Note: the PDK is modified. The flow below ran on IHP SG13G2 with a modified .lib file, in which the cells' delays, pin capacitances and power were randomly rescaled. The results are therefore not those of the original IHP SG13G2. The other PDK files (.lef, .gds, wire RC) are unchanged.

### config.mk
export PLATFORM = ihp-sg13g2
export DESIGN_NAME = watermark_scheduler
export DESIGN_NICKNAME = d
export VERILOG_FILES = /design/src/rtl/watermark_scheduler.sv
export SDC_FILE = /design/constraint.sdc
export NUM_CORES = 1
export LEC_CHECK = 0
export ABC_AREA = 0
export BUFFER_PORTS_ARGS = -buffer_cell sg13g2_buf_2
export CAP_MARGIN = 20
export CORE_UTILIZATION = 54
export DETAILED_ROUTE_END_ITERATION = 10
export LIB_FILES = /design/modified/sg13g2_stdcell_typ_1p20V_25C.lib
export PLACE_DENSITY = 0.79
export SLEW_MARGIN = 15
export SYNTH_ARGS = -nofsm -noshare
export SYNTH_HDL_FRONTEND = slang
export SYNTH_SLANG_ARGS = --single-unit
### constraint.sdc
create_clock -name clk -period 3.7 [get_ports clk]
set_input_delay 0.185 -clock clk [delete_from_list [all_inputs] [get_ports clk]]
set_output_delay 0.185 -clock clk [all_outputs]
set_load 0.03 [all_outputs]
### src/rtl/watermark_scheduler.sv
// Streams segment words through a watermark OR-stage, rotating through enabled
// watermark slots at frame boundaries. Two-word output FIFO with credit-based input stall.
module watermark_scheduler #(
    parameter int WIDTH     = 224,
    parameter int HEIGHT    = 96,
    parameter int WORD_W    = 32,
    parameter int NUM_SLOTS = 4,
    localparam int WPF      = WIDTH * HEIGHT / WORD_W,
    localparam int AW       = (NUM_SLOTS * WPF > 1) ? $clog2(NUM_SLOTS * WPF) : 1,
    localparam int SW       = (NUM_SLOTS > 1) ? $clog2(NUM_SLOTS) : 1,
    localparam int CW       = (WPF > 1) ? $clog2(WPF) : 1
) (
    input  logic                 clk,
    input  logic                 rst_n,
    input  logic                 cfg_enable,
    input  logic [NUM_SLOTS-1:0] cfg_slot_mask,
    input  logic [7:0]           cfg_hold,
    input  logic                 seg_valid,
    output logic                 seg_ready,
    input  logic [WORD_W-1:0]    seg_data,
    input  logic                 seg_last,
    output logic                 wm_rd_en,
    output logic [AW-1:0]        wm_rd_addr,
    input  logic [WORD_W-1:0]    wm_rd_data,
    output logic                 pix_valid,
    input  logic                 pix_ready,
    output logic [WORD_W-1:0]    pix_data,
    output logic                 pix_last,
    output logic [SW-1:0]        cur_slot,
    output logic                 frame_done,
    output logic                 err_framing,
    output logic [1:0]           dbg_state
);

    // Handshakes: a word moves when valid and ready are both 1 in the same cycle;
    // valid never waits on ready, and a raised valid holds its payload until accepted.
    localparam logic [1:0] S_IDLE  = 2'd0;
    localparam logic [1:0] S_RUN   = 2'd1;
    localparam logic [1:0] S_DRAIN = 2'd2;

    logic [1:0]        state;
    logic [CW-1:0]     word_cnt;
    logic [7:0]        hold_cnt;
    logic              stg_valid, stg_last, stg_use_wm;
    logic [WORD_W-1:0] stg_seg;
    logic [WORD_W-1:0] fifo_data [2];
    logic              fifo_last [2];
    logic              wr_ptr, rd_ptr;
    logic [1:0]        fifo_cnt;

    logic       mask_any, pop, push, accept, at_end, frame_end, open_frame, pipe_empty, credit;
    logic [2:0] occ;

    function automatic logic [SW-1:0] lowest_slot(input logic [NUM_SLOTS-1:0] mask);
        logic [SW-1:0] r;
        r = '0;
        for (int i = NUM_SLOTS - 1; i >= 0; i--)
            if (mask[i]) r = SW'(i);
        return r;
    endfunction

    function automatic logic [SW-1:0] next_slot(input logic [SW-1:0] cur,
                                                input logic [NUM_SLOTS-1:0] mask);
        logic [SW-1:0] r;
        logic          found;
        int            idx;
        r     = cur;
        found = 1'b0;
        for (int i = 1; i <= NUM_SLOTS; i++) begin
            idx = (int'(cur) + i) % NUM_SLOTS;
            if (!found && mask[idx]) begin
                r     = SW'(idx);
                found = 1'b1;
            end
        end
        return r;
    endfunction

    assign dbg_state  = state;
    assign mask_any   = |cfg_slot_mask;
    assign pix_valid  = (fifo_cnt != 2'd0);
    assign pix_data   = pix_valid ? fifo_data[rd_ptr] : '0;
    assign pix_last   = pix_valid ? fifo_last[rd_ptr] : 1'b0;
    assign pop        = pix_valid && pix_ready;
    assign push       = stg_valid;
    assign frame_done = pop && pix_last;
    assign open_frame = (word_cnt != '0);
    assign pipe_empty = !stg_valid && (fifo_cnt == 2'd0);

    // Occupancy is counted net of this cycle's pop so a full-rate stream never stalls.
    assign occ    = 3'(fifo_cnt) - 3'(pop) + 3'(stg_valid);
    assign credit = (occ < 3'd2);

    // Once enable drops, only the open frame may finish; no new frame is started.
    assign seg_ready = credit && (((state == S_RUN) && (cfg_enable || open_frame)) ||
                                  ((state == S_DRAIN) && open_frame));
    assign accept      = seg_valid && seg_ready;
    assign at_end      = (word_cnt == CW'(WPF - 1));
    assign frame_end   = seg_last || at_end;
    assign err_framing = accept && (seg_last != at_end);
    assign wm_rd_en    = accept && mask_any;
    assign wm_rd_addr  = wm_rd_en ? AW'(int'(cur_slot) * WPF + int'(word_cnt)) : '0;

    always_ff @(posedge clk or negedge rst_n) begin
        if (!rst_n) begin
            state    <= S_IDLE;
            word_cnt <= '0;
            hold_cnt <= '0;
            cur_slot <= '0;
        end else begin
            case (state)
                S_IDLE: if (cfg_enable) begin
                    state    <= S_RUN;
                    cur_slot <= lowest_slot(cfg_slot_mask);
                    hold_cnt <= '0;
                    word_cnt <= '0;
                end
                S_RUN: if (!cfg_enable) begin
                    if (open_frame) state <= S_DRAIN;
                    else if (pipe_empty) state <= S_IDLE;
                end
                S_DRAIN: begin
                    if (cfg_enable) state <= S_RUN;
                    else if (!open_frame && pipe_empty) state <= S_IDLE;
                end
                default: state <= S_IDLE;
            endcase
            if (accept) begin
                if (frame_end) begin
                    word_cnt <= '0;
                    if (hold_cnt == cfg_hold) begin
                        hold_cnt <= '0;
                        cur_slot <= next_slot(cur_slot, cfg_slot_mask);
                    end else begin
                        hold_cnt <= hold_cnt + 8'd1;
                    end
                end else begin
                    word_cnt <= word_cnt + CW'(1);
                end
            end
        end
    end

    // Stage holds the segment word while the watermark read returns one cycle later.
    always_ff @(posedge clk or negedge rst_n) begin
        if (!rst_n) begin
            stg_valid    <= 1'b0;
            stg_last     <= 1'b0;
            stg_use_wm   <= 1'b0;
            stg_seg      <= '0;
            fifo_data[0] <= '0;
            fifo_data[1] <= '0;
            fifo_last[0] <= 1'b0;
            fifo_last[1] <= 1'b0;
            wr_ptr       <= 1'b0;
            rd_ptr       <= 1'b0;
            fifo_cnt     <= 2'd0;
        end else begin
            stg_valid <= accept;
            if (accept) begin
                stg_seg    <= seg_data;
                stg_last   <= frame_end;
                stg_use_wm <= mask_any;
            end
            if (push) begin
                fifo_data[wr_ptr] <= stg_seg | (stg_use_wm ? wm_rd_data : '0);
                fifo_last[wr_ptr] <= stg_last;
                wr_ptr            <= ~wr_ptr;
            end
            if (pop) rd_ptr <= ~rd_ptr;
            fifo_cnt <= fifo_cnt + 2'(push) - 2'(pop);
        end
    end

endmodule
### ihp-sg13g2_excerpts/config.mk
# Some lines of ihp-sg13g2/config.mk
# The design's config.mk overrides what is set with ?=.
export DONT_USE_CELLS += \
sg13g2_lgcp_1 \
sg13g2_sighold \
sg13g2_slgcp_1 \
sg13g2_dfrbp_2
export IO_PLACER_V ?= Metal2
export IO_PLACER_H ?= Metal3
export CORE_MARGIN ?= 17.5
export PLACE_DENSITY ?= 0.65
export MIN_ROUTING_LAYER    ?= Metal2
export MAX_ROUTING_LAYER    ?= Metal5
### ihp-sg13g2_excerpts/tech.lef
# Some lines of ihp-sg13g2/lef/sg13g2_tech.lef
LAYER Metal1
  TYPE ROUTING ;
  DIRECTION HORIZONTAL ;
  PITCH 0.42 ;
  WIDTH 0.16 ;
END Metal1
LAYER Metal2
  TYPE ROUTING ;
  DIRECTION VERTICAL ;
  PITCH 0.48 ;
  WIDTH 0.20 ;
END Metal2
LAYER Metal3
  TYPE ROUTING ;
  DIRECTION HORIZONTAL ;
  PITCH 0.42 ;
  WIDTH 0.20 ;
END Metal3
LAYER Metal4
  TYPE ROUTING ;
  DIRECTION VERTICAL ;
  PITCH 0.48 ;
  WIDTH 0.20 ;
END Metal4
LAYER Metal5
  TYPE ROUTING ;
  DIRECTION HORIZONTAL ;
  PITCH 0.42 ;
  WIDTH 0.20 ;
END Metal5
# Some lines of ihp-sg13g2/lef/sg13g2_stdcell.lef
SITE CoreSite
  CLASS CORE ;
  SIZE 0.48 BY 3.78 ;
END CoreSite
### ihp-sg13g2_excerpts/setRC.tcl
# Some lines of ihp-sg13g2/setRC.tcl
# kohm/um and pF/um, for estimates until the routed wires are extracted.
set_layer_rc -layer Metal2 -resistance 2.53519E-03 -capacitance 1.69121E-04
set_layer_rc -layer Metal3 -resistance 1.54329E-03 -capacitance 1.82832E-04
set_layer_rc -layer Metal4 -resistance 6.31424E-04 -capacitance 1.66454E-04
set_layer_rc -layer Metal5 -resistance 6.84051E-04 -capacitance 8.57431E-05
set_wire_rc -signal -resistance 2.07259E-03 -capacitance 1.73072E-04
set_wire_rc -clock -resistance 2.48603E-03 -capacitance 1.44812E-04
### ihp-sg13g2_excerpts/modified/cells.lib
/* Modified .lib (not the original IHP SG13G2 values) */
/* An excerpt, not the whole library; the values are the modified ones that the flow read. It holds,
   for a selection of cell families, the type with the most total area after synthesis of the first
   run. It also covers part of the worst setup path after layout of the first run. Delay tables are
   given for some arcs of that path, cut to the rows and columns near its slews and loads. Where
   several tables fit an arc's edges, the slowest sets its delay; tables that set no delay on this
   path are left out. Further tables are examples, with their first few index points only. Other
   cells, attributes and tables are omitted. */
/* /design/modified/sg13g2_stdcell_typ_1p20V_25C.lib (modified) */
library (sg13g2_stdcell_typ_1p20V_25C) {
  delay_model : table_lookup;
  capacitive_load_unit (1,pf);
  leakage_power_unit : "1pW";
  time_unit : "1ns";
  voltage_unit : "1V";
  nom_voltage : 1.2;
  power_lut_template (POWER_7x7ds1) {
    variable_1 : input_transition_time;
    variable_2 : total_output_net_capacitance;
  }
  lu_table_template (TIMING_DELAY_7x7ds1) {
    variable_1 : input_net_transition;
    variable_2 : total_output_net_capacitance;
  }
  power_lut_template (passive_POWER_7x1ds1) {
    variable_1 : input_transition_time;
  }
  cell (sg13g2_a21o_1) {
    area : 12.7008;
    pin (X) {
      direction : "output";
      function : "((A1*A2)+B1)";
      timing () {
        related_pin : "B1";
        timing_sense : positive_unate;
        timing_type : combinational;
        when : "(A1 * !A2)";
        cell_fall (TIMING_DELAY_7x7ds1) {
          index_1 ("0.0186, 0.0966, 0.174");
          index_2 ("0.001, 0.0234, 0.039");
          values ( \
            "0.118985, 0.204274, 0.251725", \
            "0.161766, 0.247546, 0.295417", \
            "0.192929, 0.280714, 0.32884" \
          );
        }
      }
    }
    pin (A1) {
      direction : "input";
      capacitance : 0.00222842;
      rise_capacitance : 0.00222218;
      fall_capacitance : 0.00223466;
    }
    pin (A2) {
      direction : "input";
      capacitance : 0.00230202;
      rise_capacitance : 0.00233814;
      fall_capacitance : 0.00226589;
    }
    pin (B1) {
      direction : "input";
      capacitance : 0.00215794;
      rise_capacitance : 0.00221069;
      fall_capacitance : 0.00210519;
    }
  }
  cell (sg13g2_a21oi_1) {
    area : 9.072;
    cell_leakage_power : 193.466;
    pin (Y) {
      direction : "output";
      function : "!((A1*A2)+B1)";
      internal_power () {
        related_pin : "B1";
        rise_power (POWER_7x7ds1) {
          index_1 ("0.0186, 0.0966, 0.174");
          index_2 ("0.001, 0.0234");
          values ( \
            "0.00158744, 0.00190417", \
            "0.00154536, 0.00172801", \
            "0.00165437, 0.00167382" \
          );
        }
      }
    }
    pin (A1) {
      direction : "input";
      capacitance : 0.00247141;
      rise_capacitance : 0.00244845;
      fall_capacitance : 0.00249437;
    }
    pin (A2) {
      direction : "input";
      capacitance : 0.00250058;
      rise_capacitance : 0.00253857;
      fall_capacitance : 0.00246259;
    }
    pin (B1) {
      direction : "input";
      capacitance : 0.0023602;
      rise_capacitance : 0.00241802;
      fall_capacitance : 0.00230239;
    }
  }
  cell (sg13g2_and4_1) {
    area : 14.5152;
    cell_leakage_power : 361.543;
    pin (X) {
      direction : "output";
      function : "(A*B*C*D)";
      timing () {
        related_pin : "A";
        timing_sense : positive_unate;
        timing_type : combinational;
        cell_rise (TIMING_DELAY_7x7ds1) {
          index_1 ("0.0186, 0.0966");
          index_2 ("0.001, 0.0234");
          values ( \
            "0.16271, 0.28121", \
            "0.20572, 0.325201" \
          );
        }
      }
    }
    pin (A) {
      direction : "input";
      capacitance : 0.00253565;
      rise_capacitance : 0.00252135;
      fall_capacitance : 0.00254996;
    }
    pin (B) {
      direction : "input";
      capacitance : 0.0026705;
      rise_capacitance : 0.00270738;
      fall_capacitance : 0.0026336;
    }
    pin (C) {
      direction : "input";
      capacitance : 0.00266557;
      rise_capacitance : 0.00271242;
      fall_capacitance : 0.00261873;
    }
    pin (D) {
      direction : "input";
      capacitance : 0.00267409;
      rise_capacitance : 0.00273104;
      fall_capacitance : 0.00261713;
    }
  }
  cell (sg13g2_buf_1) {
    area : 7.2576;
    cell_leakage_power : 254.832;
    pin (X) {
      direction : "output";
      function : "A";
      timing () {
        related_pin : "A";
        timing_sense : positive_unate;
        timing_type : combinational;
        cell_fall (TIMING_DELAY_7x7ds1) {
          index_1 ("0.0186, 0.0966, 0.174, 0.3294, 0.6408");
          index_2 ("0.001, 0.0234, 0.039");
          values ( \
            "0.0748316, 0.153205, 0.202739", \
            "0.121383, 0.201833, 0.251461", \
            "0.149698, 0.232119, 0.281901", \
            "0.18847, 0.276316, 0.325964", \
            "0.239511, 0.336926, 0.386623" \
          );
        }
      }
    }
    pin (A) {
      direction : "input";
      capacitance : 0.00224076;
      rise_capacitance : 0.0022698;
      fall_capacitance : 0.00221171;
    }
  }
  cell (sg13g2_dfrbpq_1) {
    area : 48.9888;
    cell_leakage_power : 816.826;
    pin (Q) {
      direction : "output";
      function : "IQ";
      timing () {
        related_pin : "CLK";
        timing_sense : non_unate;
        timing_type : rising_edge;
        cell_rise (TIMING_DELAY_7x7ds1) {
          index_1 ("0.0186, 0.0966, 0.174");
          index_2 ("0.001, 0.0234, 0.039");
          values ( \
            "0.168817, 0.23928, 0.286062", \
            "0.209394, 0.280478, 0.327385", \
            "0.237116, 0.30807, 0.354965" \
          );
        }
      }
    }
    pin (CLK) {
      direction : "input";
      capacitance : 0.00246502;
      rise_capacitance : 0.00264272;
      fall_capacitance : 0.00225769;
      internal_power () {
        rise_power (passive_POWER_7x1ds1) {
          index_1 ("0.0186, 0.0966");
          values ( \
            "0.0107154, 0.0103407" \
          );
        }
      }
    }
    pin (D) {
      direction : "input";
      capacitance : 0.00126346;
      rise_capacitance : 0.00125448;
      fall_capacitance : 0.00127245;
    }
    pin (RESET_B) {
      direction : "input";
      capacitance : 0.00452713;
      rise_capacitance : 0.00453597;
      fall_capacitance : 0.00451976;
    }
    ff (IQ,IQN) {
      clear : "RESET_B'";
      clocked_on : "CLK";
      next_state : "D";
    }
  }
  cell (sg13g2_inv_1) {
    area : 5.4432;
    cell_leakage_power : 73.0837;
    pin (Y) {
      direction : "output";
      function : "!(A)";
      timing () {
        related_pin : "A";
        timing_sense : negative_unate;
        timing_type : combinational;
        cell_rise (TIMING_DELAY_7x7ds1) {
          index_1 ("0.0186, 0.0966, 0.174");
          index_2 ("0.001, 0.0234, 0.039");
          values ( \
            "0.0222099, 0.0916887, 0.138388", \
            "0.0430201, 0.137569, 0.186129", \
            "0.053416, 0.173912, 0.228136" \
          );
        }
      }
    }
    pin (A) {
      direction : "input";
      capacitance : 0.00283878;
      rise_capacitance : 0.00289001;
      fall_capacitance : 0.00278755;
    }
  }
  cell (sg13g2_mux2_1) {
    area : 18.144;
    cell_leakage_power : 285.753;
    pin (X) {
      direction : "output";
      function : "(!S*A0)+(S*A1)";
      timing () {
        related_pin : "A0";
        timing_sense : positive_unate;
        timing_type : combinational;
        cell_rise (TIMING_DELAY_7x7ds1) {
          index_1 ("0.0186, 0.0966");
          index_2 ("0.001, 0.0234");
          values ( \
            "0.0839835, 0.159055", \
            "0.121735, 0.19716" \
          );
        }
      }
    }
    pin (A0) {
      direction : "input";
      capacitance : 0.00280836;
      rise_capacitance : 0.00285124;
      fall_capacitance : 0.00276546;
    }
    pin (A1) {
      direction : "input";
      capacitance : 0.00291346;
      rise_capacitance : 0.00295617;
      fall_capacitance : 0.00287074;
    }
    pin (S) {
      direction : "input";
      capacitance : 0.00510081;
      rise_capacitance : 0.00514756;
      fall_capacitance : 0.00505407;
    }
  }
  cell (sg13g2_nand2_1) {
    area : 7.2576;
    cell_leakage_power : 161.679;
    pin (Y) {
      direction : "output";
      function : "!(A*B)";
      internal_power () {
        related_pin : "B";
        rise_power (POWER_7x7ds1) {
          index_1 ("0.0186, 0.0966");
          index_2 ("0.001, 0.0234, 0.039");
          values ( \
            "0.00159206, 0.00171248, 0.00169234", \
            "0.00146756, 0.00160138, 0.00160562" \
          );
        }
      }
    }
    pin (A) {
      direction : "input";
      capacitance : 0.0026262;
      rise_capacitance : 0.00266415;
      fall_capacitance : 0.00258824;
    }
    pin (B) {
      direction : "input";
      capacitance : 0.00271009;
      rise_capacitance : 0.00281739;
      fall_capacitance : 0.00260278;
    }
  }
  cell (sg13g2_nand4_1) {
    area : 10.8864;
    pin (Y) {
      direction : "output";
      function : "!(A*B*C*D)";
      timing () {
        related_pin : "B";
        timing_sense : negative_unate;
        timing_type : combinational;
        cell_fall (TIMING_DELAY_7x7ds1) {
          index_1 ("0.0186, 0.0966");
          index_2 ("0.001, 0.0234, 0.039, 0.0648");
          values ( \
            "0.0804822, 0.281594, 0.419831, 0.648512", \
            "0.109728, 0.317784, 0.4567, 0.686237" \
          );
        }
      }
    }
    pin (A) {
      direction : "input";
      capacitance : 0.00261264;
      rise_capacitance : 0.00264125;
      fall_capacitance : 0.00258402;
    }
    pin (B) {
      direction : "input";
      capacitance : 0.00273941;
      rise_capacitance : 0.00282735;
      fall_capacitance : 0.00265146;
    }
    pin (C) {
      direction : "input";
      capacitance : 0.00275645;
      rise_capacitance : 0.00285596;
      fall_capacitance : 0.00265695;
    }
    pin (D) {
      direction : "input";
      capacitance : 0.0027294;
      rise_capacitance : 0.00284036;
      fall_capacitance : 0.00261845;
    }
  }
  cell (sg13g2_nor2_1) {
    area : 7.2576;
    cell_leakage_power : 174.139;
    pin (Y) {
      direction : "output";
      function : "!(A+B)";
      timing () {
        related_pin : "A";
        timing_sense : negative_unate;
        timing_type : combinational;
        cell_rise (TIMING_DELAY_7x7ds1) {
          index_1 ("0.0186, 0.0966");
          index_2 ("0.001, 0.0234");
          values ( \
            "0.0587271, 0.242084", \
            "0.0918548, 0.285656" \
          );
        }
      }
    }
    pin (A) {
      direction : "input";
      capacitance : 0.00294946;
      rise_capacitance : 0.00292181;
      fall_capacitance : 0.0029771;
    }
    pin (B) {
      direction : "input";
      capacitance : 0.00283149;
      rise_capacitance : 0.00290299;
      fall_capacitance : 0.00275998;
    }
  }
  cell (sg13g2_o21ai_1) {
    area : 9.072;
    cell_leakage_power : 144.37;
    pin (Y) {
      direction : "output";
      function : "!((A1+A2)*B1)";
      timing () {
        related_pin : "A1";
        timing_sense : negative_unate;
        timing_type : combinational;
        cell_rise (TIMING_DELAY_7x7ds1) {
          index_1 ("0.0186, 0.0966");
          index_2 ("0.001, 0.0234");
          values ( \
            "0.0802098, 0.268352", \
            "0.114418, 0.307238" \
          );
        }
      }
    }
    pin (A1) {
      direction : "input";
      capacitance : 0.00320297;
      rise_capacitance : 0.00329097;
      fall_capacitance : 0.00311497;
    }
    pin (A2) {
      direction : "input";
      capacitance : 0.00317357;
      rise_capacitance : 0.00335116;
      fall_capacitance : 0.00299598;
    }
    pin (B1) {
      direction : "input";
      capacitance : 0.00304915;
      rise_capacitance : 0.00313464;
      fall_capacitance : 0.00296366;
    }
  }
  cell (sg13g2_or3_1) {
    area : 12.7008;
    cell_leakage_power : 193.858;
    pin (X) {
      direction : "output";
      function : "(A+B+C)";
    }
    pin (A) {
      direction : "input";
      capacitance : 0.00228292;
      rise_capacitance : 0.00229223;
      fall_capacitance : 0.00227362;
    }
    pin (B) {
      direction : "input";
      capacitance : 0.00222431;
      rise_capacitance : 0.00225665;
      fall_capacitance : 0.00219197;
    }
    pin (C) {
      direction : "input";
      capacitance : 0.00211471;
      rise_capacitance : 0.00219946;
      fall_capacitance : 0.00202997;
    }
  }
  cell (sg13g2_or4_1) {
    area : 14.5152;
    pin (X) {
      direction : "output";
      function : "(A+B+C+D)";
      timing () {
        related_pin : "A";
        timing_sense : positive_unate;
        timing_type : combinational;
        cell_rise (TIMING_DELAY_7x7ds1) {
          index_1 ("0.3294, 0.6408");
          index_2 ("0.001, 0.0234");
          values ( \
            "0.302769, 0.422881", \
            "0.407002, 0.537307" \
          );
        }
      }
    }
    pin (A) {
      direction : "input";
      capacitance : 0.00227731;
      rise_capacitance : 0.0022889;
      fall_capacitance : 0.00226572;
    }
    pin (B) {
      direction : "input";
      capacitance : 0.00219749;
      rise_capacitance : 0.00222838;
      fall_capacitance : 0.00216661;
    }
    pin (C) {
      direction : "input";
      capacitance : 0.00216866;
      rise_capacitance : 0.00221353;
      fall_capacitance : 0.00212381;
    }
    pin (D) {
      direction : "input";
      capacitance : 0.00209642;
      rise_capacitance : 0.00218818;
      fall_capacitance : 0.00200465;
    }
  }
  cell (sg13g2_xnor2_1) {
    area : 14.5152;
    cell_leakage_power : 414.854;
    pin (Y) {
      direction : "output";
      function : "!(A^B)";
      timing () {
        related_pin : "A";
        timing_sense : non_unate;
        timing_type : combinational;
        cell_rise (TIMING_DELAY_7x7ds1) {
          index_1 ("0.0186, 0.0966");
          index_2 ("0.001, 0.0234, 0.039");
          values ( \
            "0.0766985, 0.262845, 0.389649", \
            "0.115532, 0.308202, 0.435519" \
          );
        }
      }
    }
    pin (A) {
      direction : "input";
      capacitance : 0.00466609;
      rise_capacitance : 0.00469363;
      fall_capacitance : 0.00463854;
    }
    pin (B) {
      direction : "input";
      capacitance : 0.0042233;
      rise_capacitance : 0.00424098;
      fall_capacitance : 0.00420562;
    }
  }
}
Results with the modified .lib:
Word level (Yosys, flattened, before mapping) --
Index checks and enable logic that the tools add are counted.
Word-level totals: bits in registers 127, bits of input ports 82, output and inout bits 54, word-level logic and storage cells 158
Operators by class: $add $sub $neg 11, $mul 1, $lt $le $gt $ge 8, eq/ne operators 10, multiplexer cells 69, bitwise gates (word level) 9, reduce and logical (&&, ||, !) cells 35
Operators by type and width (count):
- $mux W32 | 6
- $bwmux W64 | 1
- $mux W10 | 4
- $mux W8 | 5
- $mux W2 | 19
- $demux W32 S1 | 1
- $or A32 B32 Y32 | 1
- $mux W1 | 25
- $lt A3 B4 Y1 const B | 4
- $logic_and A1 B1 Y1 | 14
- $add A12 B10 Y12 | 1
- $mux W12 | 1
- $add A10 B1 Y10 const B | 1
- $eq A10 B10 Y1 const B | 1
- $reduce_bool A10 Y1 | 1
- $add A8 B1 Y8 const B | 1
- $bmux W1 S2 | 4
- $eq A8 B8 Y1 | 1
- $reduce_or A2 Y1 | 4
- $mul A2 B5 Y7 const B | 1
- $ne A7 B3 Y1 const B | 1
- $pmux W2 S3 | 1
- $reduce_bool A2 Y1 | 3
- $logic_not A1 Y1 | 5
- 25 further kinds | 37

Logic depth before layout (Yosys ltp) --
Gate-level depths: netlist of the first run.
word-level depth 28, depth in mapped cells 11, depth with buffers taken out 6

Worst setup path before layout of the first run --
No wires, ideal clock.
kind reg2out, from register state[1] (netlist: dbg_state[1]), to output wm_rd_addr[10], arrival time 1.872 ns, required time 3.515 ns, slack 1.643 ns, stages on the path, launching flop included 9, buffers on the path 3, path through dfrbpq_1 nor2b_1 buf_4 or4_1 nand4_1 buf_8 a21o_1 buf_8 nor3_1
Between the ends: word-level cells in the longest chain between the ends 7, elaborated cells between the ends (all ways) 9, those cells by class eq/ne: 2; mux: 1; reduce/logical: 6
RTL lines:
- start: declaration | line 41 | logic [1:0] state;
- start signal: assignment | line 106 | state <= S_IDLE;
- start signal: assignment | line 113 | state <= S_RUN;
- start signal: assignment | line 119 | if (open_frame) state <= S_DRAIN;
- $eq A2 B1 Y1 / $eq A2 B2 Y1 (equally long branches) | line 95, 96
- $logic_and A1 B1 Y1, on equally long branches | line 95, 96
- $logic_or A1 B1 Y1 (*) | line 95 | assign seg_ready = credit && (((state == S_RUN) && (cfg_enable || open_frame)) ||
- $logic_and A1 B1 Y1 (*) | line 95
- $logic_and A1 B1 Y1 (*) | line 97 | assign accept = seg_valid && seg_ready;
- $logic_and A1 B1 Y1 (*) | line 101 | assign wm_rd_en = accept && mask_any;
- $mux W12 (*) | line 102 | assign wm_rd_addr = wm_rd_en ? AW'(int'(cur_slot) * WPF + int'(word_cnt)) : '0;
- end: declaration | line 23 | output logic [AW-1:0] wm_rd_addr,
Every way passes the cells marked *; elsewhere a longest branch is shown, timed or not.

Final worst setup path of the first run --
from input cfg_enable, to output wm_rd_addr[5]
Between the ends: word-level cells in the longest chain between the ends 7
RTL lines:
- start: declaration | line 15 | input logic cfg_enable,
- $logic_or A1 B1 Y1 | line 95
- $logic_and A1 B1 Y1 | line 95
- $logic_or A1 B1 Y1 | line 95
- $logic_and A1 B1 Y1 | line 95
- $logic_and A1 B1 Y1 | line 97
- $logic_and A1 B1 Y1 | line 101
- $mux W12 | line 102
Every way passes these cells.

Use of the excerpt's cells after synthesis of the first run --
Cells by type:
- dfrbpq_1 | count 127, area 6221.6 sq um
- nand2_1 | count 111, area 805.6 sq um
- a21oi_1 | count 81, area 734.8 sq um
- o21ai_1 | count 79, area 716.7 sq um
- mux2_1 | count 36, area 653.2 sq um
- buf_1 | count 38, area 275.8 sq um
- nor2_1 | count 25, area 181.4 sq um
- xnor2_1 | count 12, area 174.2 sq um
- and4_1 | count 9, area 130.6 sq um
- inv_1 | count 20, area 108.9 sq um
- or3_1 | count 7, area 88.9 sq um
- nand4_1 | count 8, area 87.1 sq um
- or4_1 | count 6, area 87.1 sq um
- a21o_1 | count 6, area 76.2 sq um
- other types (19) | count 143, area 1775.9 sq um
- total | count 708, area 12118.0 sq um

Cell delays on the worst setup path of the routed design of the first run --
With extracted wires. A load is pins plus wire; the timer also models wire resistance, so a delay can differ from the table's value at that load.
Launch: kind in2out, arrival at the input port 0.1850 ns
Arc by arc:
- dlygate4sd3_1 | arc A -> X, edges rise -> rise, wire delay to the input 0.0000 ns, input slew 0.0000 ns, fanout 1, output load 0.0031 pF, cell delay 0.4866 ns
- buf_2 | arc A -> X, edges rise -> rise, wire delay to the input 0.0000 ns, input slew 0.0496 ns, fanout 3, output load 0.0106 pF, cell delay 0.1217 ns
- nor2b_1 | arc B_N -> Y, edges rise -> rise, wire delay to the input 0.0001 ns, input slew 0.0477 ns, fanout 8, output load 0.0299 pF, cell delay 0.3541 ns
- or4_1 | arc A -> X, edges rise -> rise, wire delay to the input 0.0004 ns, input slew 0.3606 ns, fanout 2, output load 0.0088 pF, cell delay 0.3556 ns
- nand4_1 | arc B -> Y, edges rise -> fall, wire delay to the input 0.0000 ns, input slew 0.0896 ns, fanout 3, output load 0.0328 pF, cell delay 0.3976 ns
- buf_1 | arc A -> X, edges fall -> fall, wire delay to the input 0.0001 ns, input slew 0.4313 ns, fanout 7, output load 0.0300 pF, cell delay 0.3170 ns
- a21o_1 | arc B1 -> X, edges fall -> fall, wire delay to the input 0.0004 ns, input slew 0.1461 ns, fanout 5, output load 0.0219 pF, cell delay 0.2628 ns
- buf_1 | arc A -> X, edges fall -> fall, wire delay to the input 0.0002 ns, input slew 0.1130 ns, fanout 5, output load 0.0178 pF, cell delay 0.1880 ns
- nor2_1 | arc A -> Y, edges fall -> rise, wire delay to the input 0.0001 ns, input slew 0.0919 ns, fanout 1, output load 0.0036 pF, cell delay 0.1122 ns
- buf_2 | arc A -> X, edges rise -> rise, wire delay to the input 0.0000 ns, input slew 0.0831 ns, fanout 1, output load 0.0324 pF, cell delay 0.1924 ns
At the end point: arrival time 2.9748 ns, required time 3.5150 ns, slack 0.5402 ns

Results with the modified .lib:
==> metrics.txt, run 1 <==
result of the run=finished with violations; failing checks=max-fanout violations; class of the worst hold path=in2reg; Worst Reg-to-Reg Cells=8; Synth area leaders=dfrbpq_1 (51%), nand2_1 (6.6%), a21oi_1 (6.1%); cell area after layout=15,800 sq um; largest area contributor in the netlist=dfrbpq_1; hold endpoint=fifo_data[59]$_DFFE_PN0P_; largest net degree at the start of global routing=17; worst endpoint required time=3.51 ns; critical path class=in2out; # setup viols final=0; post-CTS sizing=0; crit path time final=3.16 ns; start point of the worst hold path=wm_rd_data[27]; all-layer global routing usage=10.6%; clock skew=~0.012 ns; post-route insts no fill=986; Post-DP HPWL=19,100 um; core footprint=22,000 sq um; P_leak=1090 nW; number of max-cap violations=0; worst-skew pair later-pin latency=around 0.55 ns; number of detailed-route iterations in the first pass=5; per-cell routed wire length=27.0 um; synth-to-layout area growth=30.2%; Std-Cell Rows=39; count leader, synth=dfrbpq_1; GRT overflow=0; top cell type's share of synthesized area=51.3%; reg-to-reg endpoint=word_cnt[1]$_DFFE_PN0P_; # Taps=0; post-CTS setup repair buffer count=0; R2R setup slack=1.13 ns; actual slew at the worst max-slew pin=0.545 ns; Power Density=408 nW/um^2; Hold Vio Cnt, Final=0; Mapped Area=12,100 sq um; final setup TNS=0 ns; PortBufs=135; Die Y-Extent=185 um; Max Root-Sink Buffers=3; Crit. End Element=output port; Placer Congestion=0.523; ant diodes=0; first-pass GRT wire length=about 42,000 um; #FFs+latches synth=127; Startpoint Class=input port; Horiz. Die Dim=185 um; Top Metal Used=Metal4; CP max FO=8; clk sinks=127; Metal3 WL=between 10,000 and 15,000 um; Via Count=roughly 6,100; Metal2 wire length=15,000 um; sequential share of the synthesized area=51.3%; antenna-violating nets left=0; synth unique cells=33; maximum clock rate=316 MHz; crit share post-route=about 85%; placed insts=about 870; vias per inst=6.20; I/O pins=roughly 140; Nets=1,069; top post-synthesis cells by count=dfrbpq_1 (127), nand2_1 (111), a21oi_1 (81); Post-Syn Area per Cell=17.1 sq um; relative slew slack=about four fifths; Worst R2R Start=dbg_state[1]$_DFFE_PN0P_; initial cell density of the core=a little under three fifths; drt first-iter violations=375; vias in the first global route=6,226; Gate Count Post-Synth=708; H-tree level count=5; Synthesis Warnings=1; max-fanout violation count=1; CTS tree=done; CTS clock-pin slew for the worst setup and hold paths=0.03 ns; Pins Over Slew Limit=0; area of the die=about 34,000 sq um; top_reg_cell synth=dfrbpq_1; WL Metal4=about 1000 um; final core occ=between 70% and 80%; initial antenna violation count=0; CTS root buf=buf_8; Filler Cell Count=953; hold path cells=3; Num CTS Buffers=49; drc violations=0; fraction of layout cells with a size suffix above 1=19.1%; RSZ-0062 raised after global routing=false; syn_nets=790; placed cell area=~13,000 sq um; VDD IR max=0.00438 V; worst path arrival time=2.97 ns; Routed WL=26,600 um
[metal layers]
| layer | GRT usage [%] | vias up |
|---|---|---|
| Metal5 | 0 | - |
| Metal4 | 0.329 | 0 |
| Metal3 | 14.8 | 201 |
| Metal2 | 28.7 | 2803 |
| Metal1 | - | 3114 |
[kinds of logic after synthesis]
logic type | count (synthesis) | synth area share [%]
buffers and inverters | 82 | 7.56
XOR/XNOR | 23 | 2.75
multiplexers | 36 | 5.39
AO/OA/AOI/OAI | 183 | 14.3
flip-flops | 127 | 51.3
AND/OR/NAND/NOR | 257 | 18.6
[layout by cell type (no fill, tap or decap), types with 7 or more instances in the layout]
cell,instances
nand3_1,18
buf_16,16
inv_1,20
buf_2,136
buf_8,33
o21ai_1,79
nand2b_1,37
xor2_1,11
or3_1,7
buf_1,88
mux2_1,36
and3_1,7
a22oi_1,10
a21oi_1,81
and4_1,9
dlygate4sd3_1,65
nor2_1,25
nand2_1,111
a221oi_1,7
nand4_1,8
xnor2_1,12
dfrbpq_1,127
[worst max path at each step]
stage,slack [ns],endpoint,cells after the start,startpoint
3_5_place_dp,1.11,stg_seg[1]$_DFFE_PN0P_,9,cfg_enable
6_report,0.54,wm_rd_addr[5],10,cfg_enable
4_1_cts,0.57,wm_rd_addr[5],10,cfg_enable
3_3_place_gp,1.17,wm_rd_addr[5],9,cfg_enable
5_1_grt,0.33,wm_rd_addr[8],8,dbg_state[1]$_DFFE_PN0P_
2_1_floorplan,1.64,wm_rd_addr[10],8,dbg_state[1]$_DFFE_PN0P_
[flip-flops by register name, summed over array words and instances (netlist names)]
signal / cells
stg_last: 1
fifo_data: 64
stg_seg: 32
hold_cnt: 8
cur_slot: 2
push: 1
fifo_cnt: 2
word_cnt: 10
rd_ptr: 1
wr_ptr: 1
fifo_last: 2
stg_use_wm: 1
dbg_state: 2
[stage by stage]
step / power (mW) / hold WS [ns] / setup WS, ns
floorplan: 4.11 / 0.253 / 1.64
finish: 6.44 / 0.0123 / 0.540
CTS: 6.42 / 0.00286 / 0.565
global placement: 4.47 / 0.299 / 1.17
detailed placement: 4.57 / 0.305 / 1.11
global route: 6.77 / 0.00368 / 0.335
[final cells by class]
cell class / instances / area, sq um / area share, %
clock buffer: 50 / 1510 / 9.59
inverter: 22 / 134 / 0.851
multi-input combinational: 499 / 4980 / 31.6
sequential: 127 / 6220 / 39.4
timing repair buffer: 288 / 2920 / 18.5
[where the power goes]
group | internal, mW | switching [mW]
Sequential | 2.65 | 0.243
Clock | 1.30 | 0.490
Combinational | 0.667 | 1.08
Total | 4.62 | 1.82
[timing repair]
action                                  in CTS  in global routing
endpoints found under the setup margin       0                  0
hold endpoints to repair                    91                  0
hold buffers                                65                  0
[worst max-delay path: stages]
cell and delay [ns]:
dlygate4sd3_1 0.49, buf_2 0.12, nor2b_1 0.35, or4_1 0.36, nand4_1 0.40, buf_1 0.32, a21o_1 0.26, buf_1 0.19
nor2_1 0.11, buf_2 0.19
(Power assumes the default switching activity.)
==> run 2, diff against run 1 <==
CORE_MARGIN = 20   (was unset)
Results with the modified .lib:
==> run 2 against run 1 <==
  * The flow still finishes with violations (max-fanout violations)
  * Sequential share of layout area up 0.073 points
  * Clock skew shrank 0.0032 ns
  * Fmax is 2.3% lower
  * Via count grew 0.41%
  * Total power increased by 0.23%
  * Highest routed layer unchanged
==> metrics.txt, run 2 (synthesis results as in run 1) <==
Std-Cell Rows=38 (-2.6%); Top Registers=fifo_data (64), stg_seg (32), word_cnt (10); Hold Vio Cnt, Final=0 (unchanged); most common cell after layout, fill and taps aside=buf_2; most frequent CP cell=buf_2; synth-to-layout area growth=29.9%; actual slew at the worst max-slew pin=0.634 ns (+0.0891 ns); crit-path cells=dlygate4sd3_1 -> buf_2 -> nor2b_1 -> or4_1 -> nand4_1 -> a21o_1 -> buf_1 -> inv_2 -> and2_1 -> buf_2; relative slew slack=74.7% (-3.6 points); sw power=1.84 mW (+1.1%); fraction of layout cells with a size suffix above 1=19.1% (+0.078 points); CP max FO=8 (unchanged); Placer Congestion=0.542 (+3.6%); Metal2 Use GR=27.5% (-1.2 points); RSZ-0062 raised after global routing=false; crit share post-route=87.4% (+2.0 points); Metal3 WL=11,400 um (+7.7%); initial antenna violation count=0 (unchanged); Power Internal=4.62 mW (about the same); # Taps=0 (unchanged); final setup TNS=0 ns (unchanged); max-fanout violation count=1 (unchanged); critical path class=in2out; failing checks=max-fanout violations; CTS root buf=buf_8; CTS tree=done; clock power share=27.9% (about the same); all-layer global routing usage=10.3% (-0.28 points); number of flip-flops in the largest register=64 (unchanged); VDD IR max=0.0159 V (+260%); drc violations=0 (unchanged); drt first-iter violations=433 (+15%); worst path arrival time=3.05 ns (+0.08 ns); Crit. End Element=output port; CP max stage delay=0.55 ns (+0.06 ns); class of the worst hold path=in2reg; WL Metal4=1040 um (about the same); number of detailed-route iterations in the first pass=4 (-1); Nets=1,065 (-0.37%); number of max-cap violations=0 (unchanged); core footprint=21,400 sq um (-2.6%); area of the multi-input gates=4980 sq um (unchanged); Routed WL=27,600 um (+3.9%); largest net degree at the start of global routing=17 (unchanged); clock skew=0.00870 ns (-0.00323 ns); crit path time final=3.23 ns (+0.0747 ns); GRT Metal3 Usage=14.8% (+0.048 points); post-CTS sizing=0 (unchanged); maximum clock rate=309 MHz (-2.3%); per-cell routed wire length=28.2 um (+4.3%); Seq pwr share=44.8% (about the same); worst endpoint required time=3.51 ns (about the same); worst-skew pair later-pin latency=0.55 ns (about the same); Filler Cell Count=881 (-7.6%); CTS clock-pin slew for the worst setup and hold paths=0.03 ns (about the same); Post-DP HPWL=19,500 um (+2.1%); Worst Reg-to-Reg Cells=7 (-1); Num CTS Buffers=49 (unchanged); # setup viols final=0 (unchanged); Horiz. Die Dim=190 um (+2.7%); most frequent cells in the layout=buf_2 (136), dfrbpq_1 (127), nand2_1 (111); area of the die=36,000 sq um (+5.5%); ant diodes=0 (unchanged); hold path cells=3 (unchanged); result of the run=finished with violations; I/O pins=136 (unchanged); H-tree level count=5 (unchanged); initial cell density of the core=56.5% (+1.4 points); vias per inst=6.26 (+0.82%); combinational share of power=27.3% (about the same); Metal2 wire length=15,200 um (+1.5%); GRT overflow=0 (unchanged); clk sinks=127 (unchanged); register area=6220 sq um (unchanged); final hold slack=0.00116 ns (-0.0111 ns); Slowest-stage cell, CP=nand4_1; Max Root-Sink Buffers=3 (unchanged); Via Count=6,143 (+0.41%); P_leak=1030 nW (-5.9%); antenna-violating nets left=0 (unchanged); first-pass GRT wire length=42,900 um (+2.1%); Startpoint Class=input port; vias in the first global route=6,131 (-1.5%); grt Metal4 use=0.321% (-0.0078 points); Die Y-Extent=190 um (+2.7%); Power Density=410 nW/um^2 (+0.41%); gr busiest metal=Metal2; Pins Over Slew Limit=0 (unchanged); PortBufs=135 (unchanged); Sw Share=28.4% (+0.23 points); Most flops, register=fifo_data
==> run 2: cell count changes in the layout (fill, tap and decap cells not counted), sizes merged <==
| cell | before | now |
|---|---|---|
| buf | 273 | 269 |
==> run 2: routing by layer <==
metal | up-vias | part of all wire [%]
Metal1 | 3090 | -
Metal5 | - | 0
Metal4 | 0 | 3.8
Metal2 | 2878 | 55
Metal3 | 175 | 41
==> run 2: cell type report <==
cell class / instances / share of cell area [%]
Sequential cell: 127 / 39.5
Multi-Input combinational cell: 499 / 31.6
Timing Repair Buffer: 284 / 18.4
Clock buffer: 50 / 9.61
Inverter: 22 / 0.853
==> run 2: worst max-delay path: cells and delay by family <==
kind                   cells  cell delay, ns
AOI/OAI and AO/OA          1            0.33
buffers and inverters      5            1.11
and+or+nand+nor            4            1.42
==> run 2: path summary, 6_finish.rpt <==
check / slack (ns) / startpoint / end
min in group asynchronous: 0.46 / rst_n / fifo_data[30]$_DFFE_PN0P_
setup reg to reg: 1.09 / dbg_state[1]$_DFFE_PN0P_ / stg_seg[14]$_DFFE_PN0P_
max in group asynchronous: 2.00 / rst_n / fifo_data[14]$_DFFE_PN0P_
hold / removal: 0.001 / wm_rd_data[2] / fifo_data[34]$_DFFE_PN0P_
setup / recovery: 0.47 / cfg_enable / wm_rd_addr[3]
hold reg to reg: 0.31 / fifo_data[34]$_DFFE_PN0P_ / fifo_data[34]$_DFFE_PN0P_
==> run 2: metrics by stage <==
step	setup WS (ns)	total power, mW	area [sq um]	utilization (%)	std cells
final	0.466	6.45	15700	73.4	982
after global routing	0.288	6.77	15700	73.4	982
after global placement	1.15	4.49	13200	61.4	867
after CTS	0.434	6.45	15700	73.4	982
after floorplan	1.64	4.11	12100	-	708
after detailed placement	0.971	4.58	13200	61.4	867
==> run 2: repair_timing <==
action,CTS,global route
hold buffers,65,0
setup buffers,0,0
endpoints found under the hold margin,88,0
==> run 2: power groups by stage <==
| stage | combinational (mW) | sequential (mW) | clock (mW) |
|---|---|---|---|
| global route | 1.95 | 2.94 | 1.88 |
| detailed placement | 1.68 | 2.90 | 0 |
| finish | 1.76 | 2.89 | 1.80 |
| global placement | 1.61 | 2.88 | 0 |
| floorplan | 1.30 | 2.82 | 0 |
| CTS | 1.75 | 2.89 | 1.81 |
